[src/rtl/rng_word_server.sv]
// Buffers one keystream block and serves it LSB-first as a stream of words.
// Each served slot is shifted out and zero-filled so no word is ever served twice.
module rng_word_server #(
  parameter int BLOCK_WIDTH = 512,
  parameter int WORD_WIDTH  = 32,
  parameter int COUNT_WIDTH = 16
) (
  input  logic                                     clock,
  input  logic                                     reset_n,
  input  logic                                     clear,
  input  logic [BLOCK_WIDTH-1:0]                   block_in,
  input  logic                                     block_valid,
  output logic                                     block_ready,
  output logic [WORD_WIDTH-1:0]                    word_out,
  output logic                                     word_valid,
  input  logic                                     word_ready,
  output logic [$clog2(BLOCK_WIDTH/WORD_WIDTH):0]  words_left,
  output logic [COUNT_WIDTH-1:0]                   blocks_served
);

  localparam int NUM_WORDS  = BLOCK_WIDTH / WORD_WIDTH;
  localparam int LEFT_WIDTH = $clog2(NUM_WORDS) + 1;

  typedef enum logic {
    EMPTY   = 1'b0,
    SERVING = 1'b1
  } state_t;

  state_t                  r_state;
  state_t                  w_next_state;
  logic [BLOCK_WIDTH-1:0]  r_buffer;
  logic [LEFT_WIDTH-1:0]   r_words_left;
  logic [COUNT_WIDTH-1:0]  r_blocks_served;
  logic                    w_block_accept;
  logic                    w_word_accept;
  logic                    w_last_word;

  always_comb begin
    w_next_state   = r_state;
    w_block_accept = 1'b0;
    w_word_accept  = 1'b0;
    w_last_word    = 1'b0;
    block_ready    = 1'b0;
    word_valid     = 1'b0;
    case (r_state)
      EMPTY: begin
        block_ready    = !clear;
        w_block_accept = block_valid;
        if (block_valid) w_next_state = SERVING;
      end
      SERVING: begin
        word_valid    = 1'b1;
        w_word_accept = word_ready;
        w_last_word   = word_ready && (r_words_left == LEFT_WIDTH'(1));
        if (w_last_word) w_next_state = EMPTY;
      end
      default: w_next_state = EMPTY;
    endcase
    // Clear wins over any handshake in the same cycle.
    if (clear) begin
      w_next_state   = EMPTY;
      w_block_accept = 1'b0;
      w_word_accept  = 1'b0;
      w_last_word    = 1'b0;
    end
  end

  always_ff @(posedge clock or negedge reset_n) begin
    if (!reset_n) r_state <= EMPTY;
    else          r_state <= w_next_state;
  end

  always_ff @(posedge clock or negedge reset_n) begin
    if (!reset_n) begin
      r_buffer        <= '0;
      r_words_left    <= '0;
      r_blocks_served <= '0;
    end else if (clear) begin
      r_buffer        <= '0;
      r_words_left    <= '0;
      r_blocks_served <= '0;
    end else if (w_block_accept) begin
      r_buffer     <= block_in;
      r_words_left <= LEFT_WIDTH'(NUM_WORDS);
    end else if (w_word_accept) begin
      r_buffer     <= r_buffer >> WORD_WIDTH;
      r_words_left <= r_words_left - LEFT_WIDTH'(1);
      if (w_last_word) r_blocks_served <= r_blocks_served + COUNT_WIDTH'(1);
    end
  end

  assign word_out      = r_buffer[WORD_WIDTH-1:0];
  assign words_left    = r_words_left;
  assign blocks_served = r_blocks_served;

endmodule

[config.mk]
export PLATFORM = ihp-sg13g2
export DESIGN_NAME = rng_word_server
export DESIGN_NICKNAME = d
export VERILOG_FILES = /design/src/rtl/rng_word_server.sv
export SDC_FILE = /design/constraint.sdc
export NUM_CORES = 1
export LEC_CHECK = 0
export BUFFER_PORTS_ARGS = -buffer_cell sg13g2_buf_2
export CELL_PAD_IN_SITES_DETAIL_PLACEMENT = 0
export CELL_PAD_IN_SITES_GLOBAL_PLACEMENT = 1
export CORE_ASPECT_RATIO = 2
export CORE_MARGIN = 18
export CORE_UTILIZATION = 47
export DETAILED_ROUTE_END_ITERATION = 16
export MAX_ROUTING_LAYER = Metal4
export PLACE_DENSITY_LB_ADDON = 0.1
export REMOVE_ABC_BUFFERS = 1
export SKIP_CTS_REPAIR_TIMING = 1
export SLEW_MARGIN = 20
export SYNTH_ARGS = -nofsm -noshare
export SYNTH_HDL_FRONTEND = slang
export SYNTH_SLANG_ARGS = --single-unit
[constraint.sdc]
create_clock -name clock -period 2.95 [get_ports clock]
set_clock_uncertainty 0.1 [all_clocks]
set_input_delay 0.885 -clock clock [delete_from_list [all_inputs] [get_ports clock]]
set_output_delay 0.885 -clock clock [all_outputs]
set_load 0.05 [all_outputs]
==> results.toml, run 1 <==
[run_status]
status = "complete, but fails checks"
violations = "max-fanout violations"

[logic_synthesis]
netlist_area_mm2 = 0.0460
seq_area_frac_synth = 0.568
synth.largest_area_cell = "dfrbpq_1"
syn_inst = 2686
synth.distinct_cells = 28
ys_warn_count = 1
ys_ff_latch = 534
synth_top_area_share = 0.568
synth_area_leaders = "dfrbpq_1 57%, o21ai_1 10%, nand2_1 8.2%, a22oi_1 5.8%, a21oi_1 4.8%"
avgSynthCellArea_um2 = 17.1

[final_layout]
final_net_count = 4065
num-fill-cells = 5198
areaGrowthSynthToFinish_pct = 21.7
layout.cells.non_filler = 3560
diodes = 0
layout-drive-gt1-share = 0.204
seq_area_mm2 = 0.0262
multi_input_area_mm2 = 0.0164

[route]
routed.top_layer = "Metal4"
metal2_length_mm = 56.9
drtAntennaViolNets = 0
drc = 0
dr.pass1.iters = 5
drt_wl_total_mm = 116
wl_metal4_mm = 2.71
via_count = 22300
vias_per_cell = 6.26
route.metal3.wl_mm = 56.1
detail_route.wl_per_cell_um = 32.5
drt-initial-drc-count = 1164

[global_routing]
antenna_found_initial = 0
grt_pass1_vias = 24000
grt_max_degree = 17
grt_overflow_total = 0
grt_first_pass_wirelength_mm = 173
track_usage = 0.166

[power]
p_leak_uw = 2.91
powerDensity_mw_per_mm2 = 339
ir_worst_vdd_mv = 7.47

[worst_setup_path]
cp_max_fo = 4
cp.required_ns = 1.97
arrival_ns = 1.31
cp-end-kind = "output port"
ff2ff_path_depth = 9
reg2reg_slack_ns = 1.17
cp-start-kind = "input pin"
timing.rr.start = "r_state"
path_class = "input pin to output port"
timing.rr.end = "r_buffer[370]"

[clock_tree]
cts_inserted_buffers = 84
path_clk_slew_ns = 0.02
cts.sinks = 534
h-tree-depth = 4
clock_latency_ns = 0.33
tritoncts = "built"
cts_buffer_depth = 3
cts_root_buf = "buf_16"

[timing]
min_period_ns = 2.29
rsz0062_at_grt = "no"
drv_fanout = 1
slew_viol_final = 0
fmax_mhz = 436
finalHoldViolations = 0
tightest_slew_ns = 0.482
fin_ws_ns = 0.655
period_share = 0.778
setup_viol = 0
finalSetupTns_ns = 0
maxSlewHeadroom = 0.808

[min_path]
hp-class = "register to register"
hold_start = "r_buffer[497]"
whs_endpoint = "r_buffer[497]"
hold_depth = 2

[die]
core-area_mm2 = 0.0968
dieArea_mm2 = 0.123
start_util = 0.475
pin_count = 572
rows = 116
die_w_um = 257
taps = 0
fp.dieH_um = 479

[placed_design]
gp_congestion = 0.745
dp_hpwl_mm = 94.4
pre_cts_ws_ns = 0.478
dp_cells = 3462
io_buffer_count = 571

[flow_run]
maxCapViolCount = 0
## kinds of logic (layout without fill, tap and decap cells)
group,Yosys count,count (layout),share of synthesized area
XOR/XNOR,3,3,0.000946
multiplexers,11,11,0.00434
flip-flops,534,534,0.568
AND/OR/NAND/NOR,818,818,0.142
AO/OA/AOI/OAI,1009,1009,0.208
buffers and inverters,311,1185,0.0756
## metrics by stage
step | utilization | cell area, um2 | hold WS (ns) | power [uW]
after detailed placement | 0.533 | 51600 | 0.190 | 12000
after global placement | 0.533 | 51600 | 0.188 | 12000
after CTS | 0.579 | 56000 | 0.198 | 19000
final | 0.579 | 56000 | 0.197 | 19000
after global routing | 0.579 | 56000 | 0.211 | 19500
after floorplan | - | 42800 | 0.177 | 11400
## where the power goes
group          switching, uW  internal, uW
combinational            846           525
clock                   2250          4770
sequential               174         10400
## worst max path at each step
stage | slack [ns] | to | startpoint | depth (start not counted)
5_1_grt | 0.63 | block_ready | clear | 3
6_report | 0.66 | block_ready | clear | 3
2_1_floorplan | -11.04 | r_buffer[480] | word_ready | 4
3_5_place_dp | 0.48 | r_buffer[95] | clear | 10
4_1_cts | 0.66 | block_ready | clear | 3
3_3_place_gp | 0.51 | r_buffer[305] | word_ready | 10
## cell usage after synthesis
library cell,number
dfrbpq_1,534
nand2_1,521
o21ai_1,521
a21oi_1,244
a22oi_1,244
and2_1,241
buf_2,124
buf_1,80
buf_8,59
inv_1,38
nor2_1,19
mux2_1,11
nor2b_1,10
buf_4,9
nor4_2,5
or3_1,5
nor3_1,4
nand3_1,3
nand4_1,3
nor3_2,2
xnor2_1,2
buf_16,1
nand2b_1,1
nand3b_1,1
nor2_2,1
nor4_1,1
or2_1,1
xor2_1,1
## per-layer routing
layer	vias up	track usage
Metal5	-	-
Metal4	0	0.00117
Metal3	402	0.208
Metal2	10400	0.280
Metal1	11400	-
## registers in the layout, summed over array words and instances, names as in the netlist
name	flops
words_left	5
blocks_served	16
r_state	1
r_buffer	512
## final cells by class
class | instances | share of cell area
inverters | 38 | 0.00369
clock buffers | 97 | 0.0785
flip-flops and latches | 534 | 0.467
repair buffers | 1049 | 0.158
clock inverters | 1 | 0.000130
multi-input cells | 1841 | 0.292
## layout by cell type (no fill, tap or decap)
cell type | netlist | layout
inv_1 | 38 | 38
nor4_1 | 1 | 1
inv_2 | 0 | 1
nand4_1 | 3 | 3
buf_4 | 9 | 4
buf_1 | 80 | 429
nor4_2 | 5 | 5
buf_2 | 124 | 608
or3_1 | 5 | 5
nand3_1 | 3 | 3
and2_1 | 241 | 241
nand3b_1 | 1 | 1
xor2_1 | 1 | 1
nand2b_1 | 1 | 1
buf_16 | 1 | 97
nor2_1 | 19 | 19
a22oi_1 | 244 | 244
nor2b_1 | 10 | 10
nor2_2 | 1 | 1
nor3_1 | 4 | 4
or2_1 | 1 | 1
dfrbpq_1 | 534 | 534
nor3_2 | 2 | 2
nand2_1 | 521 | 521
mux2_1 | 11 | 11
a21oi_1 | 244 | 244
o21ai_1 | 521 | 521
xnor2_1 | 2 | 2
buf_8 | 59 | 8
## worst max-delay path, cell delays in order
cell,delay (ns)
buf_2,0.10
nor2_2,0.13
buf_2,0.19
Note: power is estimated with default switching activity, not from simulation.
==> run 2, diff against run 1 <==
--- a/config.mk
+++ b/config.mk
@@ -5,12 +5,13 @@
 export SDC_FILE = /design/constraint.sdc
 export NUM_CORES = 1
 export LEC_CHECK = 0
+export ABC_AREA = 1
 export BUFFER_PORTS_ARGS = -buffer_cell sg13g2_buf_2
 export CELL_PAD_IN_SITES_DETAIL_PLACEMENT = 0
 export CELL_PAD_IN_SITES_GLOBAL_PLACEMENT = 1
 export CORE_ASPECT_RATIO = 2
 export CORE_MARGIN = 18
-export CORE_UTILIZATION = 47
+export CORE_UTILIZATION = 44
 export DETAILED_ROUTE_END_ITERATION = 16
 export MAX_ROUTING_LAYER = Metal4
 export PLACE_DENSITY_LB_ADDON = 0.1
==> constraint.sdc (replaced) <==
create_clock -name clock -period 2.4 [get_ports clock]
set_clock_uncertainty 0.1 [all_clocks]
set_input_delay 0.72 -clock clock [delete_from_list [all_inputs] [get_ports clock]]
set_output_delay 0.72 -clock clock [all_outputs]
set_load 0.05 [all_outputs]
==> run 2 against run 1 <==
  * The flow still finishes with violations (max-fanout violations)
  * Clock power up 24%
  * Via count down 3.3%
  * Critical path depth up 6
  * Total power up 26%
  * Clock-buffer cell count unchanged
  * Area after synthesis down 1.7%
  * Sequential cell count unchanged
  * Global-route usage down 0.67 points
  * Combinational power up 35%
  * Hold slack worse by 0.0028 ns
  * Non-clock buffer count down 46
  * Setup slack worse by 0.19 ns
  * Critical path type is now input pin to register
  * Largest cell class unchanged
==> results.toml, run 2 <==
[die]
start_util = 0.445
die_w_um = 263
core-area_mm2 = 0.102
pin_count = 572
fp.dieH_um = 489
taps = 0
dieArea_mm2 = 0.129
rows = 119

[clock_tree]
cts_inserted_buffers = 84
cts.sinks = 534
h-tree-depth = 4
tritoncts = "built"
path_clk_slew_ns = 0.03
cts_buffer_depth = 3
clock_latency_ns = 0.33
cts_root_buf = "buf_16"

[timing]
slew_viol_final = 0
finalHoldViolations = 0
fmax_mhz = 518
period_share = 0.804
tightest_slew_ns = 0.324
hold_slack_ns = 0.194
min_period_ns = 1.93
setup_viol = 0
drv_fanout = 1
maxSlewHeadroom = 0.871
rsz0062_at_grt = "no"

[logic_synthesis]
avgSynthCellArea_um2 = 17.1
synth_top_area_share = 0.578
ys_warn_count = 1
synth_most_common_cell = "dfrbpq_1"
netlist_area_mm2 = 0.0452
seq_area_frac_synth = 0.578
synth.distinct_cells = 28
ys.flop_type = "dfrbpq_1"
ys_ff_latch = 534
synth_area_leaders = "dfrbpq_1 58%, nand2_1 7.4%, o21ai_1 6.9%, a22oi_1 5.8%, a21o_1 5.0%"
syn_inst = 2645
synth.largest_area_cell = "dfrbpq_1"
synth_common_cells = "534 x dfrbpq_1, 461 x nand2_1, 353 x inv_1"

[global_routing]
antenna_found_initial = 0
grt_overflow_total = 0
track_usage = 0.159
grt_pass1_vias = 23100
grt_max_degree = 17
grt_first_pass_wirelength_mm = 171

[power]
p_leak_uw = 3.20
ir_worst_vdd_mv = 11.5
powerDensity_mw_per_mm2 = 426

[route]
drt-initial-drc-count = 1094
drt_wl_total_mm = 116
via_count = 21600
wl_metal4_mm = 2.17
vias_per_cell = 6.12
metal2_length_mm = 58.4
route.metal3.wl_mm = 55.2
drc = 0
drtAntennaViolNets = 0
detail_route.wl_per_cell_um = 32.9
dr.pass1.iters = 5

[final_layout]
num-fill-cells = 5653
final_net_count = 4025
final_cell_area_mm2 = 0.0560
areaGrowthSynthToFinish_pct = 23.7
layout-drive-gt1-share = 0.219
layout_commonest_cell = "buf_2"
diodes = 0
final_cell_mix = "614 x buf_2, 534 x dfrbpq_1, 461 x nand2_1"
largest_register_ffs = 512
regMostFlops = "r_buffer"

[flow_run]
maxCapViolCount = 0

[worst_setup_path]
slowest_delay_ns = 0.28
crit_top_cell = "buf_1"
cp-start-kind = "input pin"
crit_chain = "buf_2, nor2_2, nand2_2, buf_1, buf_1, buf_1, buf_1, o21ai_1, mux2_1"
cp_slowest_cell = "buf_1"
cp-end-kind = "register"
cp.required_ns = 2.51
path_class = "input pin to register"
cp_max_fo = 8
arrival_ns = 2.04

[placed_design]
gp_congestion = 0.758
dp_hpwl_mm = 93.5
postPlaceCellArea_mm2 = 0.0516
io_buffer_count = 571

[run_status]
violations = "max-fanout violations"
status = "complete, but fails checks"

[min_path]
hp-class = "register to register"
==> run 2: layer usage <==
metal,vias to the layer above,GRT usage,share of wire
Metal1,11000,-,-
Metal2,10200,0.275,0.50
Metal3,337,0.193,0.48
Metal4,0,0.00127,0.019
Metal5,-,-,0
==> run 2: area by class of cell <==
cell class,count,area [um2],share of cell area
clock buffer,97,4400,0.0786
clock inverter,1,7.26,0.000130
inverter,356,1940,0.0347
multi-input combinational,1529,14800,0.264
sequential,534,26200,0.467
timing repair buffer,1003,8680,0.155
==> run 2: power breakdown <==
part	internal, uW	switching (uW)	total [uW]
registers	13000	266	13300
logic	766	1080	1850
clock network	5860	2840	8710
==> run 2: critical path, delay by kind of cell <==
kind | cells | cell delay, ns
AOI/OAI and AO/OA | 1 | 0.11
buffers and inverters | 5 | 0.99
and+or+nand+nor | 2 | 0.09
muxes | 1 | 0.13
==> run 2: worst paths after layout <==
check | start | end | slack (ns) | cells past startpoint
worst max-delay path | clear | r_buffer[426] | 0.47 | 9
worst min-delay path | r_buffer[507] | r_buffer[507] | 0.19 | 2
worst max register to register | r_state | r_buffer[426] | 0.70 | 8
worst min register to register | r_buffer[507] | r_buffer[507] | 0.19 | 2
max in group asynchronous | reset_n | r_buffer[258] | 0.82 | 4
min in group asynchronous | reset_n | r_buffer[158] | 0.82 | 2
==> run 2: kinds of logic after synthesis <==
logic type / after synthesis / share of synthesized area
compound gates: 953 / 0.218
buf+inv: 582 / 0.0949
flops: 534 / 0.578
mux: 58 / 0.0233
simple gates: 518 / 0.0856
==> run 2: stage by stage <==
stage | total power (uW) | setup TNS (ns) | setup WS, ns | util | std cells
global route | 24500 | 0 | 0.433 | 0.550 | 3520
floorplan | 14400 | -5268.29 | -12.59 | - | 2419
detailed placement | 15200 | 0 | 0.127 | 0.507 | 3422
global placement | 15200 | 0 | 0.180 | 0.507 | 3422
finish | 23900 | 0 | 0.470 | 0.550 | 3520
CTS | 23900 | 0 | 0.533 | 0.550 | 3520
==> run 3, diff against run 2 <==
--- a/config.mk
+++ b/config.mk
@@ -11,7 +11,7 @@
 export CELL_PAD_IN_SITES_GLOBAL_PLACEMENT = 1
 export CORE_ASPECT_RATIO = 2
 export CORE_MARGIN = 18
-export CORE_UTILIZATION = 44
+export CORE_UTILIZATION = 40
 export DETAILED_ROUTE_END_ITERATION = 16
 export MAX_ROUTING_LAYER = Metal4
 export PLACE_DENSITY_LB_ADDON = 0.1
==> constraint.sdc (replaced) <==
create_clock -name clock -period 1.6 [get_ports clock]
set_clock_uncertainty 0.1 [all_clocks]
set_input_delay 0.48 -clock clock [delete_from_list [all_inputs] [get_ports clock]]
set_output_delay 0.48 -clock clock [all_outputs]
set_load 0.05 [all_outputs]
==> run 3 against run 2 <==
  * The run still ends with max-fanout violations unresolved
  * Core utilization down 2.0 points
  * Die area up 8.9%
  * Clock-buffer cell count unchanged
  * Register-to-register slack worse by 0.55 ns
  * Setup slack worse by 0.32 ns
  * Highest routed layer unchanged
==> results.toml, run 3 (synthesis gave the netlist of run 2 again) <==
[die]
core-area_mm2 = 0.112
fp.dieH_um = 512
pin_count = 572
dieArea_mm2 = 0.140
rows = 125
taps = 0
start_util = 0.404
die_w_um = 274

[route]
drt_wl_total_mm = 120
drtAntennaViolNets = 0
dr.pass1.iters = 4
via_count = 21700
drc = 0
detail_route.wl_per_cell_um = 33.1
drt-initial-drc-count = 1062
vias_per_cell = 6.01

[timing]
drv_fanout = 1
finalHoldViolations = 0
maxSlewHeadroom = 0.896
rsz0062_at_grt = "no"
slew_viol_final = 0
min_period_ns = 1.45
period_share = 0.908
fmax_mhz = 689
tightest_slew_ns = 0.262
setup_viol = 0

[final_layout]
layout_commonest_cell = "buf_2"
diodes = 0
fin_util = 0.531
layout-drive-gt1-share = 0.277
regMostFlops = "r_buffer"
final_cell_area_mm2 = 0.0595
final_net_count = 4118
largest_register_ffs = 512
areaGrowthSynthToFinish_pct = 31.5
final_cell_mix = "681 x buf_2, 534 x dfrbpq_1, 461 x nand2_1"

[worst_setup_path]
cp-startpoint = "r_state"
timing.rr.start = "r_state"
cp-end-kind = "register"
cp_max_fo = 8
cp_slowest_cell = "dfrbpq_1"
cp-start-kind = "register"
slowest_delay_ns = 0.23
cp.required_ns = 1.71
path_class = "register to register"
arrival_ns = 1.56
crit_chain = "nor2_2, nand2_2, inv_2, nor2_2, nand2_2, inv_2, buf_1, buf_2, buf_1, a21o_1"

[flow_run]
maxCapViolCount = 0

[power]
p_leak_uw = 3.73
powerDensity_mw_per_mm2 = 610
ir_worst_vdd_mv = 14.9
p_total_uw = 36300

[clock_tree]
h-tree-depth = 4
clock_latency_ns = 0.33
cts.sinks = 534
tritoncts = "built"
cts_root_buf = "buf_16"
cts_buffer_depth = 3
cts_inserted_buffers = 84
path_clk_slew_ns = 0.03

[global_routing]
grt_pass1_vias = 23600
track_usage = 0.150
grt_max_degree = 17
antenna_found_initial = 0
grt_first_pass_wirelength_mm = 177
grt_overflow_total = 0

[placed_design]
io_buffer_count = 571
gp_congestion = 0.736
dp_hpwl_mm = 97.5
postPlaceCellArea_mm2 = 0.0551

[run_status]
status = "complete, but fails checks"
violations = "max-fanout violations"

[min_path]
hp-class = "register to register"
hold_start = "r_buffer[179]"
## run 3: changes by cell type in the layout (fill, tap and decap cells not counted), sizes merged
| cell | change |
|---|---|
| buf | +93 |
## run 3: final timing paths
check,end,slack (ns),depth (start not counted)
worst min register to register,r_buffer[179],0.19,2
worst min-delay path,r_buffer[179],0.19,2
min in group asynchronous,r_buffer[435],0.35,2
max in group asynchronous,r_buffer[344],0.40,5
worst max-delay path,r_buffer[216],0.15,10
worst max register to register,r_buffer[216],0.15,10
## run 3: worst max-delay path, delay by kind of cell, from the launching register on
family                 cells  cell delay, ns
buffers and inverters      5            0.58
and+or+nand+nor            4            0.31
DFF                        1            0.23
AOI/OAI and AO/OA          1            0.10
## run 3: through the flow
stage | instances | hold WS (ns) | TNS [ns] | setup WS, ns
6_report | 3613 | 0.194 | 0 | 0.148
5_1_grt | 3613 | 0.0978 | 0 | 0.0327
4_1_cts | 3613 | 0.131 | 0 | 0.107
3_5_place_dp | 3515 | 0.189 | -36.52 | -0.159
3_3_place_gp | 3514 | 0.187 | -32.69 | -0.156
2_1_floorplan | 2419 | 0.177 | -5557.81 | -13.15
## run 3: report_power, final
part | switching (uW) | total, uW | internal (uW)
Combinational | 1710 | 3300 | 1590
Sequential | 392 | 19900 | 19500
Clock | 4280 | 13100 | 8800
## run 3: layout make-up
cell class / instances / area [um2]
Clock inverter: 1 / 7.26
Fill cell: 6249 / 52600
Sequential cell: 534 / 26200
Inverter: 356 / 1940
Clock buffer: 97 / 4400
Multi-Input combinational cell: 1529 / 14800
Timing Repair Buffer: 1096 / 12200
## run 3: metal layers
metal / part of all wire / up-vias / global-route usage / wire length [um]
Metal1: - / 11200 / - / -
Metal2: 0.52 / 10200 / 0.264 / 62400
Metal3: 0.46 / 328 / 0.179 / 55200
Metal4: 0.016 / 0 / 0.00109 / 1950
Metal5: 0 / - / - / 0
